File: src/rtl/vedic_pkg.sv
// Shared types and step encoding for the time-shared Vedic multiplier controller.
package vedic_pkg;

  typedef enum logic [1:0] {
    IDLE = 2'd0,
    MUL  = 2'd1,
    DONE = 2'd2
  } state_t;

  localparam int STEP_W = 2;

  // Step order fixes which operand halves are paired and how far the result shifts.
  localparam logic [STEP_W-1:0] STEP_LL = 2'd0;
  localparam logic [STEP_W-1:0] STEP_HL = 2'd1;
  localparam logic [STEP_W-1:0] STEP_LH = 2'd2;
  localparam logic [STEP_W-1:0] STEP_HH = 2'd3;

endpackage

File: src/rtl/vedic_pp_mult.sv
// Combinational HALFxHALF Urdhva-Tiryagbhyam (crosswise) multiplier: each product
// column is the popcount of its crosswise bit pairs plus the carry from the column below.
module vedic_pp_mult #(
  parameter int HALF = 8
) (
  input  logic [HALF-1:0]   a,
  input  logic [HALF-1:0]   b,
  output logic [2*HALF-1:0] p
);

  localparam int COLS = 2 * HALF;
  localparam int CW   = $clog2(COLS) + 2;

  logic [CW-1:0] cnt   [COLS][HALF+1];
  logic [CW-1:0] col   [COLS];
  logic [CW-1:0] carry [COLS];

  assign carry[0] = '0;

  for (genvar k = 0; k < COLS; k++) begin : g_col
    assign cnt[k][0] = '0;
    for (genvar i = 0; i < HALF; i++) begin : g_term
      if ((k - i >= 0) && (k - i < HALF)) begin : g_pair
        assign cnt[k][i+1] = cnt[k][i] + CW'(a[i] & b[k-i]);
      end else begin : g_none
        assign cnt[k][i+1] = cnt[k][i];
      end
    end

    assign col[k] = cnt[k][HALF] + carry[k];

    if (k < COLS - 1) begin : g_carry
      assign p[k]       = col[k][0];
      assign carry[k+1] = col[k] >> 1;
    end else begin : g_top
      // The top column of a HALFxHALF product can only sum to 0 or 1.
      assign p[k] = |col[k];
    end
  end

endmodule

File: src/rtl/vedic_mult16_seq_ctrl.sv
// Sequencing controller: reuses one HALFxHALF Vedic unit and one 2*WIDTH adder over
// four steps, with valid/ready handshakes on the operand and result sides.
module vedic_mult16_seq_ctrl
  import vedic_pkg::*;
#(
  parameter int WIDTH = 16
) (
  input  logic               clk,
  input  logic               rst_n,
  input  logic               in_valid,
  output logic               in_ready,
  input  logic [WIDTH-1:0]   a,
  input  logic [WIDTH-1:0]   b,
  output logic               out_valid,
  input  logic               out_ready,
  output logic [2*WIDTH-1:0] product,
  output logic               busy
);

  localparam int HALF = WIDTH / 2;
  localparam int PW   = 2 * WIDTH;

  state_t              state_q, state_d;
  logic [STEP_W-1:0]   step_q, step_d;
  logic [WIDTH-1:0]    a_q, a_d;
  logic [WIDTH-1:0]    b_q, b_d;
  logic [PW-1:0]       acc_q, acc_d;
  logic [PW-1:0]       product_q, product_d;
  logic                out_valid_q, out_valid_d;

  logic [HALF-1:0]     a_half;
  logic [HALF-1:0]     b_half;
  logic [2*HALF-1:0]   pp;
  logic [PW-1:0]       pp_ext;
  logic [PW-1:0]       addend;
  logic [PW-1:0]       acc_sum;

  always_comb begin
    a_half = a_q[HALF-1:0];
    b_half = b_q[HALF-1:0];
    unique case (step_q)
      STEP_LL: begin a_half = a_q[HALF-1:0];     b_half = b_q[HALF-1:0];     end
      STEP_HL: begin a_half = a_q[WIDTH-1:HALF]; b_half = b_q[HALF-1:0];     end
      STEP_LH: begin a_half = a_q[HALF-1:0];     b_half = b_q[WIDTH-1:HALF]; end
      STEP_HH: begin a_half = a_q[WIDTH-1:HALF]; b_half = b_q[WIDTH-1:HALF]; end
      default: begin a_half = a_q[HALF-1:0];     b_half = b_q[HALF-1:0];     end
    endcase
  end

  vedic_pp_mult #(
    .HALF (HALF)
  ) u_pp_mult (
    .a (a_half),
    .b (b_half),
    .p (pp)
  );

  assign pp_ext = {{(PW-2*HALF){1'b0}}, pp};

  // Full-width shift and add; the final sum never exceeds (2^WIDTH-1)^2.
  always_comb begin
    addend = pp_ext;
    unique case (step_q)
      STEP_LL: addend = pp_ext;
      STEP_HL: addend = pp_ext << HALF;
      STEP_LH: addend = pp_ext << HALF;
      STEP_HH: addend = pp_ext << WIDTH;
      default: addend = pp_ext;
    endcase
  end

  assign acc_sum = acc_q + addend;

  always_comb begin
    state_d     = state_q;
    step_d      = step_q;
    a_d         = a_q;
    b_d         = b_q;
    acc_d       = acc_q;
    product_d   = product_q;
    out_valid_d = out_valid_q;

    unique case (state_q)
      IDLE: begin
        if (in_valid) begin
          a_d     = a;
          b_d     = b;
          acc_d   = '0;
          step_d  = STEP_LL;
          state_d = MUL;
        end
      end
      MUL: begin
        acc_d  = acc_sum;
        step_d = step_q + 2'd1;
        if (step_q == STEP_HH) begin
          product_d   = acc_sum;
          out_valid_d = 1'b1;
          state_d     = DONE;
        end
      end
      DONE: begin
        if (out_ready) begin
          out_valid_d = 1'b0;
          state_d     = IDLE;
        end
      end
      default: begin
        state_d     = IDLE;
        out_valid_d = 1'b0;
      end
    endcase
  end

  always_ff @(posedge clk or negedge rst_n) begin
    if (!rst_n) begin
      state_q     <= IDLE;
      step_q      <= STEP_LL;
      a_q         <= '0;
      b_q         <= '0;
      acc_q       <= '0;
      product_q   <= '0;
      out_valid_q <= 1'b0;
    end else begin
      state_q     <= state_d;
      step_q      <= step_d;
      a_q         <= a_d;
      b_q         <= b_d;
      acc_q       <= acc_d;
      product_q   <= product_d;
      out_valid_q <= out_valid_d;
    end
  end

  assign in_ready  = (state_q == IDLE);
  assign busy      = (state_q == MUL) || (state_q == DONE);
  assign out_valid = out_valid_q;
  assign product   = product_q;

endmodule

File: config.mk
export PLATFORM = asap7
export DESIGN_NAME = vedic_mult16_seq_ctrl
export DESIGN_NICKNAME = d
export VERILOG_FILES = /design/src/rtl/vedic_pkg.sv /design/src/rtl/vedic_pp_mult.sv /design/src/rtl/vedic_mult16_seq_ctrl.sv
export SDC_FILE = /design/constraint.sdc
export NUM_CORES = 1
export LEC_CHECK = 0
export ABC_CLOCK_PERIOD_IN_PS = 4970
export BUFFER_PORTS_ARGS = -buffer_cell BUFx2_ASAP7_75t_R
export CORE_AREA = 1 1 18.9 19.1
export CORNER = BC
export CTS_BUF_LIST = BUFx16f_ASAP7_75t_R
export CTS_CLUSTER_SIZE = 10
export DETAILED_ROUTE_END_ITERATION = 8
export DIE_AREA = 0 0 19.9 20.1
export SLEW_MARGIN = 5
export SYNTH_ARGS = -nofsm -noshare
export SYNTH_HDL_FRONTEND = slang
export SYNTH_SLANG_ARGS = --single-unit
File: constraint.sdc
# times in ps, capacitances in fF
create_clock -name clk -period 4970 [get_ports clk]
set_input_delay 0 -clock clk [delete_from_list [all_inputs] [get_ports clk]]
set_output_delay 0 -clock clk [all_outputs]
set_load 5 [all_outputs]
==> key figures, run 1 <==
Outcome
  – Outcome: finished clean

Timing
  – Tightest Pin Transition: about 200 ps
  – RSZ-0062 raised after global routing: no
  – Fin crit share: about two fifths
  – Tmin final: approximately 2000 ps
  – Clk_skew: between 6 and 7 ps
  – Max Slew Vio Count: 0
  – Slew headroom: between 30% and 40%
  – Final setup fails: 0
  – Max Freq: approximately 0.50 GHz
  – Setup TNS: 0 ps
  – Final Hold Fails: 0

Logic synthesis
  – Sequential area share after synthesis: 26.96%
  – Synth unique cells: between 40 and 50
  – Commonest cells in the netlist: 109 x INVx1, 107 x AO21x1, 101 x DFFASRHQNx1, 92 x NOR2x1, 77 x AND2x2
  – Synthesized flop and latch total: roughly 100
  – Leading area contributor after synthesis: DFFASRHQNx1
  – Area contributors post-synth: DFFASRHQNx1 27%, AO21x1 6.6%, FAx1 5.7%, NOR2x1 5.7%, XNOR2x2 5.3%
  – Ys Warns: 1
  – Mapped Area: 142.0 um^2
  – Most frequent cell after synthesis: INVx1
  – Post-Syn Area per Cell: between 0.1 and 0.15 um^2
  – Primary FF master, synth: DFFASRHQNx1
  – Yosys top cell area share: between 20 and 30%
  – FFs w/ async S/R, synth: between 90% and 100%
  – Cell count after synthesis: 1,080

Final layout
  – Filler cells: 1,732
  – Syn-to-layout area delta: 14.40%
  – Area of the multi-input gates: roughly 94 um^2
  – Nets: 1,386
  – Util after Layout: around half
  – Seq. cell area: about 38 um^2
  – Ant diodes: 0
  – Share of cells above drive strength 1: between 30 and 40%

Drt
  – Total number of vias: ~11,000
  – Routed WL: approximately 3.4 mm
  – Vias per cell: 7.361
  – Wire per inst: around 2.3 um
  – DRC errors left: 0
  – Drt first-iter violations: roughly 230
  – Routed Antenna Nets: 0
  – Initial DRT Pass Iterations: 4

Global route
  – GRT Total Usage: 10.31%
  – Largest net degree at the start of global routing: 102
  – Vias in the first global route: 9,506
  – First-pass GRT wire length: about 5.2 mm
  – Grt total ovfl: 0

Placement
  – Routability cong.: 0.5994
  – PortBufs: 70
  – Post-DP HPWL: about 2.5 mm

Worst setup path
  – Worst EP arrival: 2030 ps
  – Most frequent CP cell: FAx1
  – Worst path slowest cell: FAx1
  – R2R depth: between 60 and 70
  – Required time worst endpoint: about 5000 ps
  – Reg-to-reg endpoint: product[28]$_DFFE_PN0P_
  – Critical path startpoint: step_q[1]$_DFFE_PN0P_
  – CP delay by family, top: adder cells
  – Buf/Inv on CP: 14
  – Setup CP Type: flop to flop
  – CP Capture Type: flop
  – CP Max Fanout: 32
  – CP peak stage delay: ~99 ps
  – Startpoint Class: flop
  – Reg2reg start: step_q[1]$_DFFE_PN0P_
  – Worst R2R Setup Slack: around 3000 ps

Die
  – Row count: 66
  – Initial Util: around 45%
  – Die X: 19.90 um
  – I/O pins: between 70 and 80
  – CORE AREA: 318.5 um^2
  – Die Y: approximately 20 um
  – Die area: ~400 um^2

Clock tree
  – Clock Path Buffers: 2
  – H-tree lvl count: 3
  – Post-cts resize count: 0
  – TritonCTS Buffers: 9
  – Clock tree sinks: 101
  – Post-CTS Setup Bufs: 0
  – Clk slew on worst S/H paths: 12 ps
  – Post-CTS Hold Buffers: 101
  – TritonCTS clock tree: built
  – Worst skew pair latency: between 40 and 50 ps
  – Clock root cell: BUFx16f

Flow run
  – Max cap viols: 0

Worst hold path
  – HP Class: input pin to async pin
## worst max-delay path by stage
| stage | end | cells after the start | slack [ps] |
|---|---|---|---|
| 2_1_floorplan | acc_q[28]$_DFFE_PN0P_ | 65 | 3192 |
| 3_3_place_gp | product[28]$_DFFE_PN0P_ | 63 | 3016 |
| 3_5_place_dp | product[28]$_DFFE_PN0P_ | 63 | 2977 |
| 4_1_cts | product[28]$_DFFE_PN0P_ | 63 | 2972 |
| 5_1_grt | product[28]$_DFFE_PN0P_ | 63 | 2882 |
| 6_report | product[28]$_DFFE_PN0P_ | 63 | 2965 |
## cell type report
type | count | share of cell area (%)
Inverter | 111 | 3.024
Clock buffer | 9 | 1.777
Multi-Input combinational cell | 807 | 57.77
Sequential cell | 101 | 23.56
Clock inverter | 7 | 0.5114
Tap cell | 132 | 2.369
Timing Repair Buffer | 179 | 8.273
Tie cell | 101 | 2.719
## cells in the final DEF, fill, tap and decap left out, types with 4 or more instances in the layout
cell and instances:
OAI22x1 22, AO211x2 17, AND4x1 14, OA31x2 4
AO22x1 5, AOI22x1 4, OAI21x1 15, AND3x1 26
FAx1 40, OA22x2 6, BUFx3 5, XOR2x2 21
NOR3x1 7, AOI21x1 25, BUFx2 172, INVx1 109
OA21x2 38, AO31x2 5, AOI211x1 10, AO221x1 8
NAND3x1 5, MAJx2 21, OA211x2 14, XNOR2x2 47
NOR2x1 92, NAND2x1 51, OR3x1 44, AND2x2 77
AOI221x1 8, BUFx16f 10, OR2x2 35, AO32x1 10
AO21x1 107, TIEHIx1 101, OR4x1 14, DFFASRHQNx1 101
## layer usage
layer | routed length (um) | global-route usage, % | vias up
M7 | 0 | 0 | -
M6 | 0 | 0 | 2
M5 | 47 | 1.384 | 2
M4 | 286 | 2.441 | 39
M3 | 1695 | 21.09 | 545
M2 | 1340 | 25.22 | 6092
M1 | - | - | 3972
## per-stage QoR
step	cell area, um^2	hold slack [ps]	instances	setup WS [ps]
after global routing	162.5	2.992	1447	2882
after CTS	162.1	3.261	1445	2972
after global placement	151.0	14.65	1328	3016
final	162.5	4.184	1447	2965
after detailed placement	151.0	14.81	1328	2977
after floorplan	146.4	-16.90	1180	3192
## worst reg2reg max path, delay by kind of cell, from the launching register on
kind | cells | stage delay [ps]
buf+inv | 14 | 206
xor+xnor | 7 | 209
compound gates | 9 | 229
fa+ha+maj | 23 | 990
simple gates | 10 | 308
flops | 1 | 46
## cells by family (layout without fill, tap and decap cells)
| logic type | Yosys count | count (layout) | synth area share [%] |
|---|---|---|---|
| AOI/OAI and AO/OA | 304 | 304 | 26.28 |
| xor gates and xnor gates | 69 | 69 | 7.801 |
| adders and majority gates | 61 | 61 | 7.688 |
| buffers and inverters | 171 | 306 | 6.939 |
| DFF | 101 | 101 | 26.96 |
| other | 1 | 101 | 0.03079 |
| and+or+nand+nor | 373 | 373 | 24.31 |
## state kept, by name, indices dropped and copies added, names as in the netlist
name	flops
acc_q	32
product	32
a_q	16
b_q	16
state_q	2
step_q	2
out_valid	1
Power of run 1 is not shown: default switching activity piles up to over one toggle a cycle in this logic, so the estimate is an artifact.
==> run 2: changes to the inputs <==
ABC_AREA = 1   (was default)
ABC_CLOCK_PERIOD_IN_PS = 2000   (was 4970)
CORE_AREA = 1 1 18.1 18.3   (was 1 1 18.9 19.1)
DIE_AREA = 0 0 19.1 19.3   (was 0 0 19.9 20.1)
clock period = 2000 ps   (was 4970 ps; I/O delays follow)
==> run 2 against run 1 <==
Compared with the run above: sequential share of layout area rose by 1.8 points; fmax increased by 13%; worst hold slack worse by 1.3 ps; global-route usage decreased by 1.2 points; sequential cell count unchanged; non-clock buffer count decreased by 7; clock skew shrank 0.31 ps; die area shrank 7.8%; first-iteration DRC count is 36% lower; synthesized cell count down 2.7%; wire length shrank 21%; final cell count down 1.5%.
==> key figures, run 2 <==
Outcome
  – Outcome: finished clean

Die
  – Die Y: 19.30 um (-4.0%)
  – Row count: 63 (-4.5%)
  – Die X: 19.10 um (-4.0%)
  – Die area: 368.6 um^2 (-7.8%)
  – I/O pins: 71 (unchanged)
  – CORE AREA: 290.3 um^2 (-8.9%)
  – Initial Util: 44.70% (+0.11 points)

Timing
  – Clk_skew: 6.122 ps (-0.3079 ps)
  – Max Freq: 0.5612 GHz (+13%)
  – Tmin final: 1782 ps (-223.5 ps)
  – Max Slew Vio Count: 0 (unchanged)
  – Final setup fails: 0 (unchanged)
  – Slew headroom: 23.32% (-13 points)
  – Fin crit share: 89.10% (+49 points)
  – Setup TNS: 0 ps (unchanged)
  – Final Hold Fails: 0 (unchanged)
  – Tightest Pin Transition: 245.4 ps (+40.71 ps)
  – RSZ-0062 raised after global routing: no

Worst setup path
  – R2R depth: 75 (+19%)
  – Critical path startpoint: step_q[1]$_DFFE_PN0P_
  – Worst R2R Setup Slack: 218 ps (-2747 ps)
  – Required time worst endpoint: 2025 ps (-2970 ps)
  – CP Capture Type: flop
  – Startpoint Class: flop
  – Worst EP arrival: 1807 ps (-223 ps)
  – Worst path slowest cell: DFFASRHQNx1
  – CP peak stage delay: 91 ps (-9 ps)
  – Setup CP Type: flop to flop
  – Reg2reg start: step_q[1]$_DFFE_PN0P_
  – Reg-to-reg endpoint: acc_q[25]$_DFFE_PN0P_
  – CP Max Fanout: 20 (-38%)
  – Crit path to: acc_q[25]$_DFFE_PN0P_

Logic synthesis
  – Yosys top cell area share: 29.51% (+2.6 points)
  – Ys Warns: 1 (unchanged)
  – FFs w/ async S/R, synth: 100.0% (unchanged)
  – Synthesized flop and latch total: 101 (unchanged)
  – Area contributors post-synth: DFFASRHQNx1 30%, NOR2x1 9.7%, INVx1 6.6%, XOR2x2 6.3%, FAx1 6.3%
  – Mapped Area: 129.7 um^2 (-8.7%)
  – Primary FF master, synth: DFFASRHQNx1
  – Most frequent cell after synthesis: INVx1
  – Commonest cells in the netlist: 197 x INVx1, 144 x NOR2x1, 101 x DFFASRHQNx1, 90 x AO21x1, 81 x NAND2x1
  – Leading area contributor after synthesis: DFFASRHQNx1
  – Post-Syn Area per Cell: 0.1235 um^2 (-6.1%)
  – Cell count after synthesis: 1,051 (-2.7%)
  – Sequential area share after synthesis: 29.51% (+2.6 points)
  – Synth unique cells: 39 (-17%)

Global route
  – Largest net degree at the start of global routing: 66 (-35%)
  – Grt total ovfl: 0 (unchanged)
  – GRT Total Usage: 9.098% (-1.2 points)
  – First-pass GRT wire length: 4.317 mm (-17%)
  – Vias in the first global route: 8,616 (-9.4%)

Clock tree
  – Clock root cell: BUFx16f
  – Post-CTS Setup Bufs: 0 (unchanged)
  – Clock Path Buffers: 2 (unchanged)
  – TritonCTS Buffers: 9 (unchanged)
  – TritonCTS clock tree: built
  – H-tree lvl count: 3 (unchanged)
  – Worst skew pair latency: 43 ps (about the same)
  – Clk slew on worst S/H paths: 13 ps (+2 ps)
  – Clock tree sinks: 101 (unchanged)

Drt
  – Total number of vias: 9,074 (-15%)
  – Initial DRT Pass Iterations: 3 (-1)
  – Vias per cell: 6.368 (-13%)
  – Routed WL: 2.653 mm (-21%)
  – DRC errors left: 0 (unchanged)
  – Drt first-iter violations: 150 (-36%)
  – Wire per inst: 1.862 um (-20%)
  – Routed Antenna Nets: 0 (unchanged)

Final layout
  – Ant diodes: 0 (unchanged)
  – Filler cells: 1,601 (-7.6%)
  – Syn-to-layout area delta: 16.56%
  – Nets: 1,370 (-1.2%)
  – Commonest non-fill, non-tap cell in the layout: INVx1
  – Share of cells above drive strength 1: 27.41% (-10 points)
  – Commonest non-fill, non-tap cells in the layout: 197 x INVx1, 171 x BUFx2, 144 x NOR2x1

Flow run
  – Max cap viols: 0 (unchanged)

Placement
  – Post-DP HPWL: 2.057 mm (-19%)
  – Routability cong.: 0.5979 (-0.25%)
  – PortBufs: 70 (unchanged)

Worst hold path
  – HP Class: input pin to async pin
## run 2: how the worst min path moves through the flow
stage / start / endpoint / slack, ps
after global routing: a[0] / a_q[0]$_DFFE_PN0P_ / 5
after detailed placement: b[11] / b_q[11]$_DFFE_PN0P_ / 15
after floorplan: rst_n / a_q[0]$_DFFE_PN0P_ / -17
after CTS: b[9] / b_q[9]$_DFFE_PN0P_ / 2
final: rst_n / acc_q[25]$_DFFE_PN0P_ / 3
after global placement: a[5] / a_q[5]$_DFFE_PN0P_ / 15
## run 2: cells by family (layout without fill, tap and decap cells)
kind of cell               Yosys count  after routing  share of synthesized area, %
DFF                                101            101                         29.51
AOI/OAI and AO/OA                  241            241                         20.01
xor gates and xnor gates            69             69                         8.641
other                                1            101                       0.03371
and+or+nand+nor                    353            353                         25.51
buffers and inverters              241            389                         9.495
adders and majority gates           45             45                         6.799
## run 2: per-layer routing
| metal | global-route usage, % | routed length (um) | vias to the layer above | part of all wire (%) |
|---|---|---|---|---|
| M7 | 0 | 0 | - | 0 |
| M6 | 0 | 0 | 0 | 0 |
| M5 | 1.203 | 37 | 0 | 1.4 |
| M4 | 1.671 | 173 | 48 | 6.5 |
| M3 | 20.11 | 1414 | 399 | 53 |
| M2 | 20.86 | 1027 | 5057 | 39 |
| M1 | - | - | 3570 | - |
## run 2: final cells by class
| class | count | area, um^2 | area share [%] |
|---|---|---|---|
| well taps | 126 | 3.674 | 2.429 |
| clock buffers | 9 | 2.887 | 1.909 |
| inverters | 201 | 8.850 | 5.852 |
| clock inverters | 7 | 1.458 | 0.9640 |
| tie cells | 101 | 4.418 | 2.921 |
| multi-input cells | 708 | 79.11 | 52.31 |
| repair buffers | 172 | 12.55 | 8.300 |
| flip-flops and latches | 101 | 38.29 | 25.32 |
## run 2: per-stage QoR
step	area [um^2]	utilization [%]	hold WS, ps	setup slack, ps	std cells
final	151.2	52.10	2.864	218.1	1425
after global routing	151.2	52.10	4.739	107.0	1425
after CTS	151.2	52.10	1.742	206.1	1425
after detailed placement	139.5	48.07	14.89	212.7	1308
after global placement	139.5	48.07	14.68	231.0	1308
after floorplan	134.1	-	-16.90	370.8	1151
## run 2: repair_timing
item / 4_1_cts / 5_1_grt
gates resized for setup: 0 / 0
endpoints found under the hold margin: 47 / 0
hold buffers: 101 / 0
## run 2: worst max-delay path: cells and delay by family (launching register included)
kind	cells	cell delay (ps)
AND/OR/NAND/NOR	17	309
adder cells (fa/ha/maj)	23	745
flip-flops	1	91
XOR/XNOR	8	217
AO/OA/AOI/OAI	4	51
buffers and inverters	23	339
Power of run 2 is left out for the same reason.
==> run 3: changes to the inputs <==
CTS_BUF_LIST = default   (was BUFx16f_ASAP7_75t_R)
SLEW_MARGIN = 20   (was 5)
==> run 3 against run 2 <==
Compared with the run above: fmax down 0.10%; clock skew grew 0.86 ps; global-route usage up 0.22 points; sequential cell count stayed put; critical path depth unchanged; non-clock buffer count rose by 41; count of clock-buffer cells in the layout is the same; first-iteration DRC count grew 2.0%; worst hold slack got worse by 0.46 ps; die area unchanged; sequential share of layout area down 0.25 points; largest cell class unchanged; highest routed layer unchanged.
==> key figures, run 3 (synthesis results as in run 2) <==
Outcome
  – Outcome: finished clean

Placement
  – Post-DP HPWL: 2.057 mm (unchanged)
  – Routability cong.: 0.5979 (unchanged)
  – PortBufs: 70 (unchanged)

Drt
  – Drt first-iter violations: 153 (+2.0%)
  – Vias per cell: 6.348 (-0.31%)
  – Wire per inst: 1.861 um (about the same)
  – Routed Antenna Nets: 0 (unchanged)
  – Initial DRT Pass Iterations: 2 (-1)
  – DRC errors left: 0 (unchanged)
  – Routed WL: 2.728 mm (+2.8%)
  – Total number of vias: 9,306 (+2.6%)

Die
  – Row count: 63 (unchanged)
  – Die X: 19.10 um (unchanged)
  – Die area: 368.6 um^2 (unchanged)
  – CORE AREA: 290.3 um^2 (unchanged)
  – I/O pins: 71 (unchanged)
  – Initial Util: 44.70% (unchanged)
  – Die Y: 19.30 um (unchanged)

Global route
  – Largest net degree at the start of global routing: 66 (unchanged)
  – GRT Total Usage: 9.318% (+0.22 points)
  – First-pass GRT wire length: 4.402 mm (+2.0%)
  – Grt total ovfl: 0 (unchanged)
  – Vias in the first global route: 8,736 (+1.4%)

Clock tree
  – TritonCTS Buffers: 9 (unchanged)
  – Post-CTS Setup Bufs: 0 (unchanged)
  – H-tree lvl count: 3 (unchanged)
  – Worst skew pair latency: 55 ps (+12 ps)
  – Clk slew on worst S/H paths: 29 ps (+15 ps)
  – Clock root cell: BUFx4
  – Clock Path Buffers: 2 (unchanged)
  – Clock tree sinks: 101 (unchanged)
  – TritonCTS clock tree: built

Worst hold path
  – Hold path cells: 6
  – Worst-case hold path end point: b_q[10]$_DFFE_PN0P_
  – HP Start: b[10]
  – HP Class: input pin to flop

Worst setup path
  – Startpoint Class: flop
  – CP Capture Type: flop
  – Worst path slowest cell: DFFASRHQNx1
  – Reg-to-reg endpoint: acc_q[25]$_DFFE_PN0P_
  – Worst EP arrival: 1823 ps (+16 ps)
  – R2R depth: 75 (unchanged)
  – Worst R2R Setup Slack: 216 ps (-2 ps)
  – Setup CP Type: flop to flop
  – Required time worst endpoint: 2039 ps (+14 ps)
  – CP Max Fanout: 20 (unchanged)
  – CP peak stage delay: 98 ps (+7 ps)
  – Reg2reg start: step_q[1]$_DFFE_PN0P_

Timing
  – Setup TNS: 0 ps (unchanged)
  – Max Slew Vio Count: 0 (unchanged)
  – Tmin final: 1784 ps (+1.840 ps)
  – Slew headroom: 39.68% (+16 points)
  – Max Freq: 0.5606 GHz (-0.10%)
  – Tightest Pin Transition: 193.0 ps (-52.36 ps)
  – RSZ-0062 raised after global routing: no
  – Final setup fails: 0 (unchanged)
  – Clk_skew: 6.987 ps (+0.8645 ps)
  – Fin crit share: 89.19% (+0.092 points)
  – Final Hold Fails: 0 (unchanged)

Flow run
  – Max cap viols: 0 (unchanged)

Final layout
  – Ant diodes: 0 (unchanged)
  – Nets: 1,411 (+3.0%)
  – Commonest non-fill, non-tap cells in the layout: 210 x BUFx2, 197 x INVx1, 144 x NOR2x1
  – Share of cells above drive strength 1: 29.63% (+2.2 points)
  – Syn-to-layout area delta: 17.73%
  – Commonest non-fill, non-tap cell in the layout: BUFx2
-- run 3: cell count changes in the layout (fill, tap and decap cells not counted), sizes merged --
cell,before,now
BUF,181,222
-- run 3: metrics by stage --
step                      instances  cell area [um^2]  setup slack (ps)  util (%)  hold slack [ps]
after floorplan                1151             134.1             370.8         -           -16.90
after global placement         1308             139.5             231.0     48.07            14.68
after detailed placement       1308             139.5             212.7     48.07            14.89
after CTS                      1461             151.9             204.1     52.33           0.7432
after global routing           1466             152.8             102.3     52.63           0.1661
final                          1466             152.8             216.2     52.63            2.408
-- run 3: repair_timing --
action,4_1_cts,5_1_grt
endpoints found under the hold margin,81,1
hold buffers,137,3
resized for setup,0,0
-- run 3: per-layer routing --
layer	up-vias	GRT usage [%]	wire, um
M2	5188	21.52	1058
M6	0	0	0
M5	0	1.293	36
M1	3654	-	-
M3	419	20.33	1445
M7	-	0	0
M4	45	1.841	188
-- run 3: final cells by class --
cell class | count | area [um^2]
fillers | 1585 | 137.5
multi-input cells | 708 | 79.11
flip-flops and latches | 101 | 38.29
repair buffers | 213 | 16.04
inverters | 201 | 8.850
tie cells | 101 | 4.418
well taps | 126 | 3.674
clock inverters | 7 | 1.458
clock buffers | 9 | 0.9185
-- run 3: how the worst max path moves through the flow --
stage	startpoint	endpoint	slack, ps	cells past startpoint
2_1_floorplan	step_q[0]$_DFFE_PN0P_	acc_q[25]$_DFFE_PN0P_	371	75
3_3_place_gp	step_q[1]$_DFFE_PN0P_	acc_q[25]$_DFFE_PN0P_	231	75
3_5_place_dp	step_q[1]$_DFFE_PN0P_	acc_q[25]$_DFFE_PN0P_	213	75
4_1_cts	step_q[1]$_DFFE_PN0P_	acc_q[25]$_DFFE_PN0P_	204	75
5_1_grt	step_q[1]$_DFFE_PN0P_	acc_q[25]$_DFFE_PN0P_	102	75
6_report	step_q[1]$_DFFE_PN0P_	acc_q[25]$_DFFE_PN0P_	216	75
-- run 3: critical path: cells and delay by family (launching register included) --
family,cells,cell delay (ps)
XOR/XNOR,8,218
flip-flops,1,98
AND/OR/NAND/NOR,17,312
adder cells (fa/ha/maj),23,745
buffers and inverters,23,333
AO/OA/AOI/OAI,4,52
Power of run 3 is left out for the same reason.
